### src/rtl/ps2_host_tx.sv
`default_nettype none
// +----------------------------------------------------------------------------+
// | Module   : ps2_host_tx                                                     |
// | Purpose  : PS/2 host-to-device command transmitter (inhibit, frame, ACK).  |
// |            Optional abort timer enabled by defining PS2_TX_TIMEOUT_EN.     |
// | Revision : 1.0 - initial release                                           |
// +----------------------------------------------------------------------------+
module ps2_host_tx #(
  parameter int INHIBIT_CYCLES = 5000,
  parameter int TIMEOUT_CYCLES = 1000000
) (
  input  logic       clk50,
  input  logic       reset,
  input  logic       tx_vld,
  input  logic [7:0] tx_data,
  output logic       tx_rdy,
  output logic       tx_done,
  output logic       tx_err,
  input  logic       ps2_clk_in,
  input  logic       ps2_data_in,
  output logic       ps2_clk_oe,
  output logic       ps2_data_oe
);

  localparam int c_INH_W = $clog2(INHIBIT_CYCLES + 1);
  localparam logic [c_INH_W-1:0] c_INH_LAST = c_INH_W'(INHIBIT_CYCLES - 1);

  if (INHIBIT_CYCLES < 2 || TIMEOUT_CYCLES < 2) begin : g_bad_params
    $error("ps2_host_tx: INHIBIT_CYCLES and TIMEOUT_CYCLES must be at least 2");
  end

  typedef enum logic [2:0] {
    ST_IDLE      = 3'd0,
    ST_INHIBIT   = 3'd1,
    ST_SEND      = 3'd2,
    ST_ACK       = 3'd3,
    ST_WAIT_IDLE = 3'd4
  } state_t;

  state_t             r_state, w_state;
  logic               r_clk_s1, r_clk_s2, r_dat_s1, r_dat_s2;
  logic [9:0]         r_frame, w_frame;
  logic [c_INH_W-1:0] r_cnt, w_cnt;
  logic [3:0]         r_idx, w_idx;
  logic               r_clk_oe, w_clk_oe;
  logic               r_data_oe, w_data_oe;
  logic               r_ack_ok, w_ack_ok;
  logic               r_done, w_done;
  logic               r_err, w_err;
  logic               w_fall;

`ifdef PS2_TX_TIMEOUT_EN
  localparam int c_TMO_W = $clog2(TIMEOUT_CYCLES + 1);
  localparam logic [c_TMO_W-1:0] c_TMO_LAST = c_TMO_W'(TIMEOUT_CYCLES - 1);
  logic [c_TMO_W-1:0] r_tmo, w_tmo;
`endif

  assign w_fall = ~r_clk_s1 & r_clk_s2;

  always_comb begin
    w_state   = r_state;
    w_frame   = r_frame;
    w_cnt     = r_cnt;
    w_idx     = r_idx;
    w_clk_oe  = r_clk_oe;
    w_data_oe = r_data_oe;
    w_ack_ok  = r_ack_ok;
    w_done    = 1'b0;
    w_err     = 1'b0;
    case (r_state)
      ST_IDLE: begin
        w_clk_oe  = 1'b0;
        w_data_oe = 1'b0;
        if (tx_vld) begin
          w_frame  = {1'b1, ~^tx_data, tx_data};
          w_clk_oe = 1'b1;
          w_cnt    = '0;
          w_state  = ST_INHIBIT;
        end
      end
      ST_INHIBIT: begin
        if (r_cnt == c_INH_LAST) begin
          w_clk_oe  = 1'b0;
          w_data_oe = 1'b1;
          w_idx     = '0;
          w_state   = ST_SEND;
        end else begin
          w_cnt = r_cnt + 1'b1;
        end
      end
      ST_SEND: begin
        if (w_fall) begin
          w_data_oe = ~r_frame[r_idx];
          w_idx     = r_idx + 4'd1;
          // Stop bit is a released line, so the block already lets go of data here
          if (r_idx == 4'd9) begin
            w_data_oe = 1'b0;
            w_state   = ST_ACK;
          end
        end
      end
      ST_ACK: begin
        if (w_fall) begin
          w_ack_ok = ~r_dat_s2;
          w_state  = ST_WAIT_IDLE;
        end
      end
      ST_WAIT_IDLE: begin
        if (r_clk_s2 && r_dat_s2) begin
          w_done  = r_ack_ok;
          w_err   = ~r_ack_ok;
          w_idx   = '0;
          w_state = ST_IDLE;
        end
      end
      default: begin
        w_clk_oe  = 1'b0;
        w_data_oe = 1'b0;
        w_state   = ST_IDLE;
      end
    endcase
`ifdef PS2_TX_TIMEOUT_EN
    w_tmo = '0;
    if (r_state == ST_SEND || r_state == ST_ACK) begin
      if (r_tmo == c_TMO_LAST) begin
        w_clk_oe  = 1'b0;
        w_data_oe = 1'b0;
        w_done    = 1'b0;
        w_err     = 1'b1;
        w_idx     = '0;
        w_state   = ST_IDLE;
      end else begin
        w_tmo = r_tmo + 1'b1;
      end
    end
`endif
  end

  always_ff @(posedge clk50 or negedge reset) begin
    if (!reset) begin
      r_state   <= ST_IDLE;
      r_clk_s1  <= 1'b1;
      r_clk_s2  <= 1'b1;
      r_dat_s1  <= 1'b1;
      r_dat_s2  <= 1'b1;
      r_frame   <= '0;
      r_cnt     <= '0;
      r_idx     <= '0;
      r_clk_oe  <= 1'b0;
      r_data_oe <= 1'b0;
      r_ack_ok  <= 1'b0;
      r_done    <= 1'b0;
      r_err     <= 1'b0;
`ifdef PS2_TX_TIMEOUT_EN
      r_tmo     <= '0;
`endif
    end else begin
      r_state   <= w_state;
      r_clk_s1  <= ps2_clk_in;
      r_clk_s2  <= r_clk_s1;
      r_dat_s1  <= ps2_data_in;
      r_dat_s2  <= r_dat_s1;
      r_frame   <= w_frame;
      r_cnt     <= w_cnt;
      r_idx     <= w_idx;
      r_clk_oe  <= w_clk_oe;
      r_data_oe <= w_data_oe;
      r_ack_ok  <= w_ack_ok;
      r_done    <= w_done;
      r_err     <= w_err;
`ifdef PS2_TX_TIMEOUT_EN
      r_tmo     <= w_tmo;
`endif
    end
  end

  assign tx_rdy      = (r_state == ST_IDLE);
  assign tx_done     = r_done;
  assign tx_err      = r_err;
  assign ps2_clk_oe  = r_clk_oe;
  assign ps2_data_oe = r_data_oe;

endmodule
`default_nettype wire
### config.mk
export PLATFORM = ihp-sg13g2
export DESIGN_NAME = ps2_host_tx
export DESIGN_NICKNAME = d
export VERILOG_FILES = /design/src/rtl/ps2_host_tx.sv
export SDC_FILE = /design/constraint.sdc
export NUM_CORES = 1
export LEC_CHECK = 0
export ABC_AREA = 1
export BUFFER_PORTS_ARGS = -buffer_cell sg13g2_buf_2
export CORE_UTILIZATION = 45
export CTS_CLUSTER_DIAMETER = 40
export CTS_CLUSTER_SIZE = 5
export DETAILED_ROUTE_END_ITERATION = 16
export GPL_TIMING_DRIVEN = 0
export SLEW_MARGIN = 20
export SYNTH_ARGS = -nofsm -noshare
export SYNTH_HDL_FRONTEND = slang
export SYNTH_SLANG_ARGS = --single-unit
### constraint.sdc
create_clock -name clk50 -period 1.8 [get_ports clk50]
set_input_delay 0.09 -clock clk50 [delete_from_list [all_inputs] [get_ports clk50]]
set_output_delay 0.09 -clock clk50 [all_outputs]
set_load 0.005 [all_outputs]
==> impl_results.md, run 1 <==
* Via/cell ratio at ~5.7
* CP Launch Type: register
* Fillers at 412
* Tapcell count at 0
* Worst skew pair latency at between 0.2 and 0.25 ns
* Post-Synthesis Cells at 214
* Antenna violations before repair at 0
* DR DRC count at 0
* Setup bufs post-CTS at 0
* Yosys warns at 1
* Clock Skew at just under 0.007 ns
* Hpwl dp at roughly 3.9 mm
* Critical-path maximum fanout at 7
* Number of buffers added on ports at 17
* Max-slew violations at 0
* Die Ht at roughly 120 microns
* Final cell count without fillers at 251
* TritonCTS Buffers at 9
* GRT Metal3 Usage at 0.0873
* Post-DRT Antenna Nets at 0
* Worst-margin pin slew at ~0.24 ns
* Sequential element share of the synthesized area at 0.549
* Num Clock Sinks at 39
* Hold Path Class: input pin to register
* First-pass GRT wire length at ~8.6 mm
* Synth Flop Type: dfrbpq_1
* Core footprint at ~7300 sq um
* Grt total ovfl at 0
* Static Leak at between 200 and 250 nW
* Pwr Total at roughly 1.6 mW
* Most common cell after layout, fill and taps aside: dfrbpq_1
* DRT iter0 DRCs at 74
* Cell row count at 22
* Die area at about 15000 sq um
* Share of layout cells above drive strength 1 at 0.143
* Total GRT Usage at 0.0512
* Ant. Diodes at 0
* GPL Wtd Cong at 0.464
* VDD IR max at 0.00476 V
* Final period utilization at 0.718
* Critical path type: register to register
* Peak Freq at slightly below 800 MHz
* Max-cap violations at 0
* DR WL/cell at around 20 microns
* Tmin final at about 1.3 ns
* Largest net degree at the start of global routing at 9
* Horiz. Die Dim at between 100 and 150 microns
* Post-layout net count at about 270
* Status: complete, no violations
* Worst EP required at 1.89 ns
* Fin Setup TNS at 0 ns
* Post-layout util at 0.531
* Final Hold Vio Count at 0
* I/O pins at 18
* Area Growth Syn to Fin at 11.0%
* Hold_ws at approximately 0.064 ns
* Synthesized flop and latch total at 39
* Inst Count DP at roughly 240
* Clk pin slew, worst setup/hold paths at 0.04 ns
* Synth cell types at 24
* Vias in the first global route at 1522
* Final setup fails at 0
* Max Buffers Root-to-Sink at 2
* Final wirelength at between 5 and 6 mm
* Avg Synthesized Cell Area at around 16 sq um
* Netlist Area Pre-Place at 3480 sq um
* RSZ-0062 raised after global routing: no
* Mapped Nets at ~230
* Critical path capture point type: register
* GR Util Metal4 at 0
* Routed via count at approximately 1400
* Highest-count cells in the layout ignoring fill and taps: dfrbpq_1 (39), inv_1 (29), nor2_1 (28)
* GR Util Metal2 at 0.122
* Busiest grt layer: Metal2
* Detailed Routing Iterations Pass 1 at 4
* Root Driver: buf_4
* Worst relative slew slack at 0.904
* Max-fanout violation count at 0
* Initial Util at 0.479
* CTS tree: done
* Pwr dens at ~400 nW/um^2
* CTS HTree Levels at 3
* Critical Path AT at 1.39 ns
## power by group
group | internal, mW | switching, mW
Sequential | 1.14 | 0.00163
Combinational | 0.0197 | 0.0243
Clock | 0.184 | 0.178
Total | 1.35 | 0.204
## what timing repair did
| action | in CTS | in global routing |
|---|---|---|
| gates resized for setup | 0 | 0 |
| setup endpoints to repair | 0 | 0 |
| hold endpoints to repair | 2 | 0 |
| hold buffers | 2 | 0 |
## cell families (layout without fill, tap and decap cells)
logic type	Yosys count	in the layout	share of synthesized area
multiplexers	8	8	0.0417
XOR/XNOR	7	7	0.0292
AND/OR/NAND/NOR	104	104	0.262
flip-flops	39	39	0.549
AO/OA/AOI/OAI	26	26	0.0694
buffers and inverters	30	67	0.0480
## worst paths after layout
path,to,startpoint,slack (ns),cells past startpoint
min in group asynchronous,r_idx[3]$_DFFE_PN0P_,reset,0.21,2
setup reg to reg,r_ack_ok$_DFFE_PN0P_,r_idx[0]$_DFFE_PN0P_,0.51,8
max in group asynchronous,r_cnt[11]$_DFFE_PN0P_,reset,1.24,3
hold / removal,r_frame[2]$_DFFE_PN0P_,tx_data[2],0.06,2
setup / recovery,r_ack_ok$_DFFE_PN0P_,r_idx[0]$_DFFE_PN0P_,0.51,8
hold reg to reg,r_dat_s2$_DFF_PN1_,r_dat_s1$_DFF_PN1_,0.19,0
## critical path, cell delays in order, from the launching register on
cell	delay (ns)
dfrbpq_1	0.25
inv_1	0.15
nor2_1	0.08
a21oi_1	0.09
nor3_1	0.12
nand3_1	0.20
nor2_1	0.15
nand2_1	0.08
o21ai_1	0.04
## flip-flops by register name, summed over array words and instances, names as in the netlist
name         cells
r_dat_s2         1
r_frame         10
r_clk_s1         1
tx_done          1
ps2_clk_oe       1
r_clk_s2         1
tx_err           1
r_idx            4
ps2_data_oe      1
r_dat_s1         1
r_ack_ok         1
r_state          3
r_cnt           13
## cell usage after synthesis (2+ instances only)
library cell,instances,area share
nand2_1,21,0.044
nor3_1,11,0.029
nor4_1,5,0.016
xnor2_1,6,0.025
nor2_1,28,0.058
nand3b_1,2,0.0073
dfrbpq_1,39,0.55
nand3_1,14,0.037
mux2_1,8,0.042
a21oi_1,18,0.047
nor2b_1,6,0.016
o21ai_1,7,0.018
inv_1,28,0.044
nand2_2,4,0.013
nor3_2,4,0.019
nand2b_1,5,0.013
## layout make-up
class	instances	area, sq um	share of cell area
Sequential cell	39	1910	0.495
Multi-Input combinational cell	145	1400	0.363
Clock inverter	1	5.44	0.00141
Clock buffer	9	131	0.0339
Buffer	1	7.26	0.00188
Timing Repair Buffer	27	245	0.0635
Inverter	29	160	0.0414
## metal layers
metal,vias to the layer above,share of wire,wire length [microns]
Metal1,812,-,-
Metal2,616,0.53,2740
Metal3,4,0.46,2370
Metal4,0,0.0033,17
Metal5,-,0,0
## per-stage QoR
| step | setup WS (ns) | instance area (sq um) |
|---|---|---|
| after floorplan | 0.703 | 3480 |
| after global placement | 0.532 | 3630 |
| after detailed placement | 0.515 | 3690 |
| after CTS | 0.508 | 3860 |
| after global routing | 0.259 | 3860 |
| final | 0.507 | 3860 |
Note: power is estimated with default switching activity, not from simulation.
==> inputs of run 2 (changes only) <==
--- a/config.mk
+++ b/config.mk
@@ -5,13 +5,14 @@
 export SDC_FILE = /design/constraint.sdc
 export NUM_CORES = 1
 export LEC_CHECK = 0
-export ABC_AREA = 1
+export ABC_AREA = 0
 export BUFFER_PORTS_ARGS = -buffer_cell sg13g2_buf_2
 export CORE_UTILIZATION = 45
 export CTS_CLUSTER_DIAMETER = 40
 export CTS_CLUSTER_SIZE = 5
 export DETAILED_ROUTE_END_ITERATION = 16
 export GPL_TIMING_DRIVEN = 0
+export PLACE_DENSITY = 0.67
 export SLEW_MARGIN = 20
 export SYNTH_ARGS = -nofsm -noshare
 export SYNTH_HDL_FRONTEND = slang
==> constraint.sdc (replaced) <==
create_clock -name clk50 -period 1.15 [get_ports clk50]
set_input_delay 0.0575 -clock clk50 [delete_from_list [all_inputs] [get_ports clk50]]
set_output_delay 0.0575 -clock clk50 [all_outputs]
set_load 0.005 [all_outputs]
==> run 2 against run 1 <==
Clock skew shrank 0.0036 ns. Largest cell class unchanged. Synthesized area grew 4.3%. Global-route usage grew 0.47 points. Worst hold slack lost 0.028 ns. Cell count grew 1.6%. Register-to-register slack lost 0.47 ns. Clock-buffer cell count is the same. Synthesized cell count shrank 7.5%. Via count grew 7.0%. Combinational power grew to 29 times the previous value.
==> impl_results.md, run 2 <==
* CTS HTree Levels at 3 (unchanged)
* Endpoint, Worst Hold: r_frame[3]$_DFFE_PN0P_
* TritonCTS Buffers at 9 (unchanged)
* Clock Skew at 0.00320 ns (-0.00362 ns)
* Fin Setup TNS at 0 ns (unchanged)
* Netlist Area Pre-Place at 3630 sq um (+4.3%)
* Die area at 15600 sq um (+3.1%)
* Synth Flop Type: dfrbpq_1
* DR DRC count at 0 (unchanged)
* Max-slew violations at 0 (unchanged)
* Highest-count cells in the layout ignoring fill and taps: dfrbpq_1 (29), buf_1 (23), buf_2 (23)
* Worst R2R End: r_cnt[12]$_DFFE_PN0P_
* Worst relative slew slack at 0.894 (-0.0104)
* Antenna violations before repair at 0 (unchanged)
* Ant. Diodes at 0 (unchanged)
* Hold Path Depth at 2 (unchanged)
* Hold_ws at 0.0355 ns (-0.0280 ns)
* GPL Wtd Cong at 0.474 (+2.1%)
* Detailed Routing Iterations Pass 1 at 4 (unchanged)
* Sequential element share of the synthesized area at 0.513 (-0.0363)
* Worst r2r src: r_cnt[0]$_DFFE_PN0P_
* Biggest register: r_cnt
* Die Ht at 125 microns (+1.5%)
* Root Driver: buf_4
* Total GRT Usage at 0.0559 (+0.00466)
* Area taken by multi-input logic gates at 1640 sq um (+17%)
* I/O pins at 18 (unchanged)
* Peak Freq at 897 MHz (+16%)
* Hold Path Class: input pin to register
* Tmin final at 1.12 ns (-0.177 ns)
* Hold path start: tx_data[3]
* Area contributors post-synth: dfrbpq_1 (51%), mux2_1 (8.0%), o21ai_1 (3.8%), xnor2_1 (3.2%), a21oi_1 (3.0%)
* Mapped Nets at 211 (-7.0%)
* Critical-path maximum fanout at 7 (unchanged)
* Top cells by count, synth: dfrbpq_1 (38), mux2_1 (16), o21ai_1 (15), a21oi_1 (12), nor2_1 (12)
* Post-Synthesis Cells at 198 (-7.5%)
* DR WL/cell at 23.3 microns (+14%)
* Yosys warns at 1 (unchanged)
* Worst skew pair latency at 0.22 ns (about the same)
* RSZ-0062 raised after global routing: yes
* Grt total ovfl at 0 (unchanged)
* Fillers at 421 (+2.2%)
* Routed via count at 1532 (+7.0%)
* Worst reg-to-reg setup slack at 0.03 ns (-0.47 ns)
* CP Launch Type: register
* Number of buffers added on ports at 17 (unchanged)
* Setup WS pre-CTS at -0.231 ns (-0.747 ns)
* Num Clock Sinks at 38 (-2.6%)
* Cell row count at 23 (+4.5%)
* Critical path type: register to register
* Worst-margin pin slew at 0.266 ns (+0.0261 ns)
* Post-DRT Antenna Nets at 0 (unchanged)
* Setup WS post-layout at 0.0348 ns (-0.473 ns)
* Max-cap violations at 0 (unchanged)
* Final cell count without fillers at 255 (+1.6%)
* Final Hold Vio Count at 0 (unchanged)
* Sequential cell area at 1880 sq um (-1.7%)
* Core footprint at 7760 sq um (+6.8%)
* Horiz. Die Dim at 125 microns (+1.5%)
* Worst EP required at 1.26 ns (-0.63 ns)
* Worst stage delay on the critical path at 0.24 ns (about the same)
* First-pass GRT wire length at 9.53 mm (+11%)
* Avg Synthesized Cell Area at 18.3 sq um (+13%)
* Synth cell types at 34 (+42%)
* Pwr dens at 1010 nW/um^2 (+150%)
* Hpwl dp at 4.14 mm (+6.8%)
* Status: complete, no violations
* Final setup fails at 0 (unchanged)
* CTS tree: done
* Final wirelength at 5.94 mm (+16%)
* Max Buffers Root-to-Sink at 2 (unchanged)
* Critical Path AT at 1.22 ns (-0.17 ns)
* Largest net degree at the start of global routing at 9 (unchanged)
* Most common cell in the netlist: dfrbpq_1
* Critical path capture point type: register
* Number of flip-flops in the largest register at 13 (unchanged)
* Final period utilization at 0.970 (+0.252)
* Post-layout net count at 268 (+1.1%)
* Most common cell after layout, fill and taps aside: dfrbpq_1
* Slowest CP cell: and4_2
* Clk pin slew, worst setup/hold paths at 0.04 ns (about the same)
* Synthesized flop and latch total at 38 (-2.6%)
* Share of layout cells above drive strength 1 at 0.255 (+0.111)
* Pwr Total at 4.32 mW (+180%)
* Static Leak at 245 nW (+5.9%)
* Inst Count DP at 228 (-4.6%)
* Crit-path cells: and4_1, and4_2, nand4_1, xor2_1, nor2_2
* Initial Util at 0.468 (-0.0113)
* Max-fanout violation count at 0 (unchanged)
* Reg2reg path depth at 5 (-3)
* Synth area leader: dfrbpq_1
* Area Growth Syn to Fin at 18.0%
* DRT iter0 DRCs at 91 (+23%)
* Tapcell count at 0 (unchanged)
* Largest registers: r_cnt x13, r_frame x9, r_idx x4
* Via/cell ratio at 6.01 (+5.3%)
* VDD IR max at 0.00826 V (+73%)
* Vias in the first global route at 1610 (+5.8%)
* Post-synth top area share at 0.513 (-0.0363)
[run 2: worst max-delay path: cells and delay by family, from the launching register on]
kind / cells / cell delay [ns]
xor gates and xnor gates: 1 / 0.14
DFF: 1 / 0.22
and+or+nand+nor: 4 / 0.64
[run 2: cells by family (layout without fill, tap and decap cells)]
kind of cell              Yosys count  count (layout)  share of synthesized area
muxes                              17              17                     0.0905
and+or+nand+nor                    83              83                      0.230
buffers and inverters              18              75                     0.0405
AOI/OAI and AO/OA                  30              30                     0.0780
DFF                                38              38                      0.513
xor gates and xnor gates           12              12                     0.0480
[run 2: cell type report]
| class | instances | area share |
|---|---|---|
| inverters | 11 | 0.0140 |
| clock inverters | 2 | 0.00254 |
| clock buffers | 9 | 0.0305 |
| repair buffers | 48 | 0.118 |
| flip-flops and latches | 38 | 0.439 |
| multi-input cells | 142 | 0.383 |
| plain buffers | 5 | 0.0127 |
[run 2: what timing repair did]
action                                  in CTS  in global routing
gates resized for setup                     14                 17
cloned                                       0                  0
endpoints found under the setup margin      26                 27
setup buffers                                6                 10
hold buffers                                 2                  0
pin swaps                                    3                 14
hold endpoints to repair                     2                  0
[run 2: power by group]
group	switching (mW)	internal, mW
Clock	0.286	0.291
Sequential	0.186	2.27
Combinational	0.559	0.726
Total	1.03	3.29
[run 2: through the flow]
stage                     instance area (sq um)   util
after detailed placement                   3880  0.500
after CTS                                  4140  0.533
after global routing                       4280  0.551
final                                      4280  0.551
after global placement                     3780  0.487
after floorplan                            3630      -
[run 2: metal layers]
| metal | wire length [microns] | part of all wire | track usage |
|---|---|---|---|
| Metal2 | 3300 | 0.56 | 0.144 |
| Metal3 | 2540 | 0.43 | 0.0866 |
| Metal4 | 76 | 0.013 | 0 |
| Metal5 | 23 | 0.0039 | 0 |
[run 2: worst max-delay path by stage]
stage                                       from  cells after the start  slack [ns]                     end
after floorplan             r_cnt[0]$_DFFE_PN0P_                      5        0.11   r_cnt[10]$_DFFE_PN0P_
after global placement      r_cnt[0]$_DFFE_PN0P_                      5        0.02   r_cnt[12]$_DFFE_PN0P_
after detailed placement  r_state[2]$_DFFE_PN0P_                      6       -0.23  r_frame[0]$_DFFE_PN0P_
after CTS                 r_state[2]$_DFFE_PN0P_                      8       -0.01    r_cnt[1]$_DFFE_PN0P_
after global routing        r_cnt[0]$_DFFE_PN0P_                      5       -0.03   r_cnt[10]$_DFFE_PN0P_
final                       r_cnt[0]$_DFFE_PN0P_                      5        0.03   r_cnt[12]$_DFFE_PN0P_
==> inputs of run 3 (changes only) <==
--- a/config.mk
+++ b/config.mk
@@ -12,7 +12,7 @@
 export CTS_CLUSTER_SIZE = 5
 export DETAILED_ROUTE_END_ITERATION = 16
 export GPL_TIMING_DRIVEN = 0
-export PLACE_DENSITY = 0.67
+export PLACE_DENSITY = 0.78
 export SLEW_MARGIN = 20
 export SYNTH_ARGS = -nofsm -noshare
 export SYNTH_HDL_FRONTEND = slang
==> run 3 against run 2 <==
Sequential cell count unchanged. Sequential power hardly changed. First-iteration DRC count rose by 35%. Die area is the same. Clock skew grew 0.0019 ns. Cell count grew 1.2%. Sequential share of layout area fell by 0.57 points. Clock-buffer cell count is the same. Global-route usage down 0.12 points. Critical path type unchanged. Critical endpoint is now r_idx[1]$_DFFE_PN0P_. Largest cell class unchanged. Highest routed layer unchanged.
==> impl_results.md, run 3 (synthesized netlist as in run 2, its figures left out) <==
* Status: complete, no violations
* Horiz. Die Dim at 125 microns (unchanged)
* Area taken by multi-input logic gates at 1680 sq um (+2.2%)
* DR DRC count at 0 (unchanged)
* Area Growth Syn to Fin at 19.4%
* Hold Path Class: input pin to register
* Initial Util at 0.468 (unchanged)
* Share of layout cells above drive strength 1 at 0.275 (+0.0203)
* I/O pins at 18 (unchanged)
* Worst relative slew slack at 0.897 (+0.00338)
* Ant. Diodes at 0 (unchanged)
* GPL Wtd Cong at 0.473 (-0.15%)
* Endpoint, Worst Hold: r_frame[7]$_DFFE_PN0P_
* Top cell family by delay on the critical path: simple AND/OR/NAND/NOR gates
* Vias in the first global route at 1629 (+1.2%)
* Core footprint at 7760 sq um (unchanged)
* Static Leak at 243 nW (-0.68%)
* Worst reg-to-reg setup slack at 0.03 ns (about the same)
* Clk pin slew, worst setup/hold paths at 0.04 ns (about the same)
* DRT iter0 DRCs at 123 (+35%)
* Max Buffers Root-to-Sink at 2 (unchanged)
* Cell row count at 23 (unchanged)
* Hold path start: tx_data[7]
* CP Launch Type: register
* Die area at 15600 sq um (unchanged)
* Most common cell after layout, fill and taps aside: dfrbpq_1
* Number of buffers added on ports at 17 (unchanged)
* Fillers at 408 (-3.1%)
* Final wirelength at 5.89 mm (-0.84%)
* Final setup fails at 0 (unchanged)
* WL Metal2 at 3.26 mm (-1.2%)
* Hpwl dp at 4.18 mm (+1.0%)
* Critical path buffers and inverters at 2 (+2)
* Via/cell ratio at 6.16 (+2.5%)
* Worst stage delay on the critical path at 0.21 ns (-0.03 ns)
* RSZ-0062 raised after global routing: yes
* Metal4 wire len at 140 microns (+84%)
* Metal3 routed WL at 2.48 mm (-2.4%)
* Num Clock Sinks at 38 (unchanged)
* VDD IR max at 0.00838 V (+1.4%)
* Worst-margin pin slew at 0.258 ns (-0.00846 ns)
* Grt total ovfl at 0 (unchanged)
* CTS tree: done
* Tapcell count at 0 (unchanged)
* Die Ht at 125 microns (unchanged)
* Total GRT Usage at 0.0547 (-0.00118)
* Critical Path AT at 1.23 ns (about the same)
* Post-layout util at 0.558 (+0.00678)
* Worst r2r src: r_cnt[6]$_DFFE_PN0P_
* Worst EP required at 1.26 ns (about the same)
* Post-layout net count at 271 (+1.1%)
* Biggest register: r_cnt
* Crit-path cells: nor3_2, and4_1, a21o_2, buf_8, buf_16, nand3_1, mux2_1
* Root Driver: buf_4
* CTS HTree Levels at 3 (unchanged)
* Final period utilization at 0.978 (+0.00817)
* Worst R2R End: r_idx[1]$_DFFE_PN0P_
* First-pass GRT wire length at 9.50 mm (-0.38%)
* Peak Freq at 889 MHz (-0.84%)
* Final Hold Vio Count at 0 (unchanged)
* TritonCTS Buffers at 9 (unchanged)
* Largest registers: r_cnt x13, r_frame x9, r_idx x4
* Pwr dens at 1000 nW/um^2 (-0.49%)
* Hold_ws at 0.0386 ns (+0.00307 ns)
* Max-cap violations at 0 (unchanged)
* Critical path type: register to register
* Clock Skew at 0.00506 ns (+0.00186 ns)
* Critical-path maximum fanout at 8 (+1)
* Number of flip-flops in the largest register at 13 (unchanged)
* Tmin final at 1.12 ns (+0.00940 ns)
* Sequential cell area at 1880 sq um (about the same)
* Largest net degree at the start of global routing at 9 (unchanged)
* Max-fanout violation count at 0 (unchanged)
* Critical path capture point type: register
* DR WL/cell at 22.8 microns (-2.0%)
* Slowest CP cell: dfrbpq_2
* Detailed Routing Iterations Pass 1 at 4 (unchanged)
* Highest-count cells in the layout ignoring fill and taps: dfrbpq_1 (30), buf_1 (24), buf_2 (24)
* Post-DRT Antenna Nets at 0 (unchanged)
* Worst skew pair latency at 0.22 ns (about the same)
* Hold Path Depth at 2 (unchanged)
* Routed via count at 1589 (+3.7%)
* Max-slew violations at 0 (unchanged)
* Antenna violations before repair at 0 (unchanged)
* Reg2reg path depth at 7 (+2)
-- run 3: final cells by class --
class | count | share of cell area
clock inverter | 2 | 0.00251
sequential | 38 | 0.433
buffer | 7 | 0.0201
clock buffer | 9 | 0.0302
timing repair buffer | 49 | 0.113
inverter | 11 | 0.0138
multi-input combinational | 142 | 0.387
-- run 3: worst register-to-register path, stage by stage (launching register included) --
cell      delay (ns)
dfrbpq_2        0.21
nor3_2          0.12
and4_1          0.19
a21o_2          0.14
buf_8           0.08
buf_16          0.07
nand3_1         0.08
mux2_1          0.12
-- run 3: worst max path at each step --
stage	slack (ns)	from	end	cells past startpoint
after CTS	-0.01	r_state[2]$_DFFE_PN0P_	r_cnt[3]$_DFFE_PN0P_	8
after global routing	-0.04	r_cnt[3]$_DFFE_PN0P_	ps2_data_oe$_DFFE_PN0P_	7
after global placement	0.03	r_cnt[0]$_DFFE_PN0P_	r_cnt[9]$_DFFE_PN0P_	5
final	0.03	r_cnt[6]$_DFFE_PN0P_	r_idx[1]$_DFFE_PN0P_	7
after detailed placement	-0.21	r_state[2]$_DFFE_PN0P_	r_frame[4]$_DFFE_PN0P_	6
after floorplan	0.11	r_cnt[0]$_DFFE_PN0P_	r_cnt[10]$_DFFE_PN0P_	5
-- run 3: stage by stage --
step / cells / setup slack (ns) / instance area (sq um) / setup TNS [ns] / power (mW)
finish: 258 / 0.0254 / 4330 / 0 / 4.35
global route: 258 / -0.0409 / 4330 / -0.196 / 4.60
CTS: 249 / -0.0130 / 4150 / -0.0256 / 4.22
detailed placement: 228 / -0.215 / 3880 / -3.73 / 3.58
global placement: 215 / 0.0306 / 3780 / 0 / 3.50
floorplan: 198 / 0.111 / 3630 / 0 / 3.26
-- run 3: per-layer routing --
layer | vias up | track usage | part of all wire
Metal3 | 35 | 0.0816 | 0.42
Metal5 | - | 0 | 0.0020
Metal4 | 2 | 0 | 0.024
Metal1 | 847 | - | -
Metal2 | 705 | 0.145 | 0.55
-- run 3: repair_timing --
| item | 4_1_cts | 5_1_grt |
|---|---|---|
| endpoints found under the hold margin | 2 | 0 |
| setup buffers | 8 | 9 |
| pin swaps | 4 | 11 |
| resized for setup | 12 | 20 |
| endpoints found under the setup margin | 24 | 27 |
| hold buffers | 2 | 0 |
-- run 3: power by group --
group | internal, mW | total, mW | switching [mW]
combinational | 0.749 | 1.34 | 0.587
sequential | 2.27 | 2.44 | 0.175
clock | 0.291 | 0.569 | 0.278
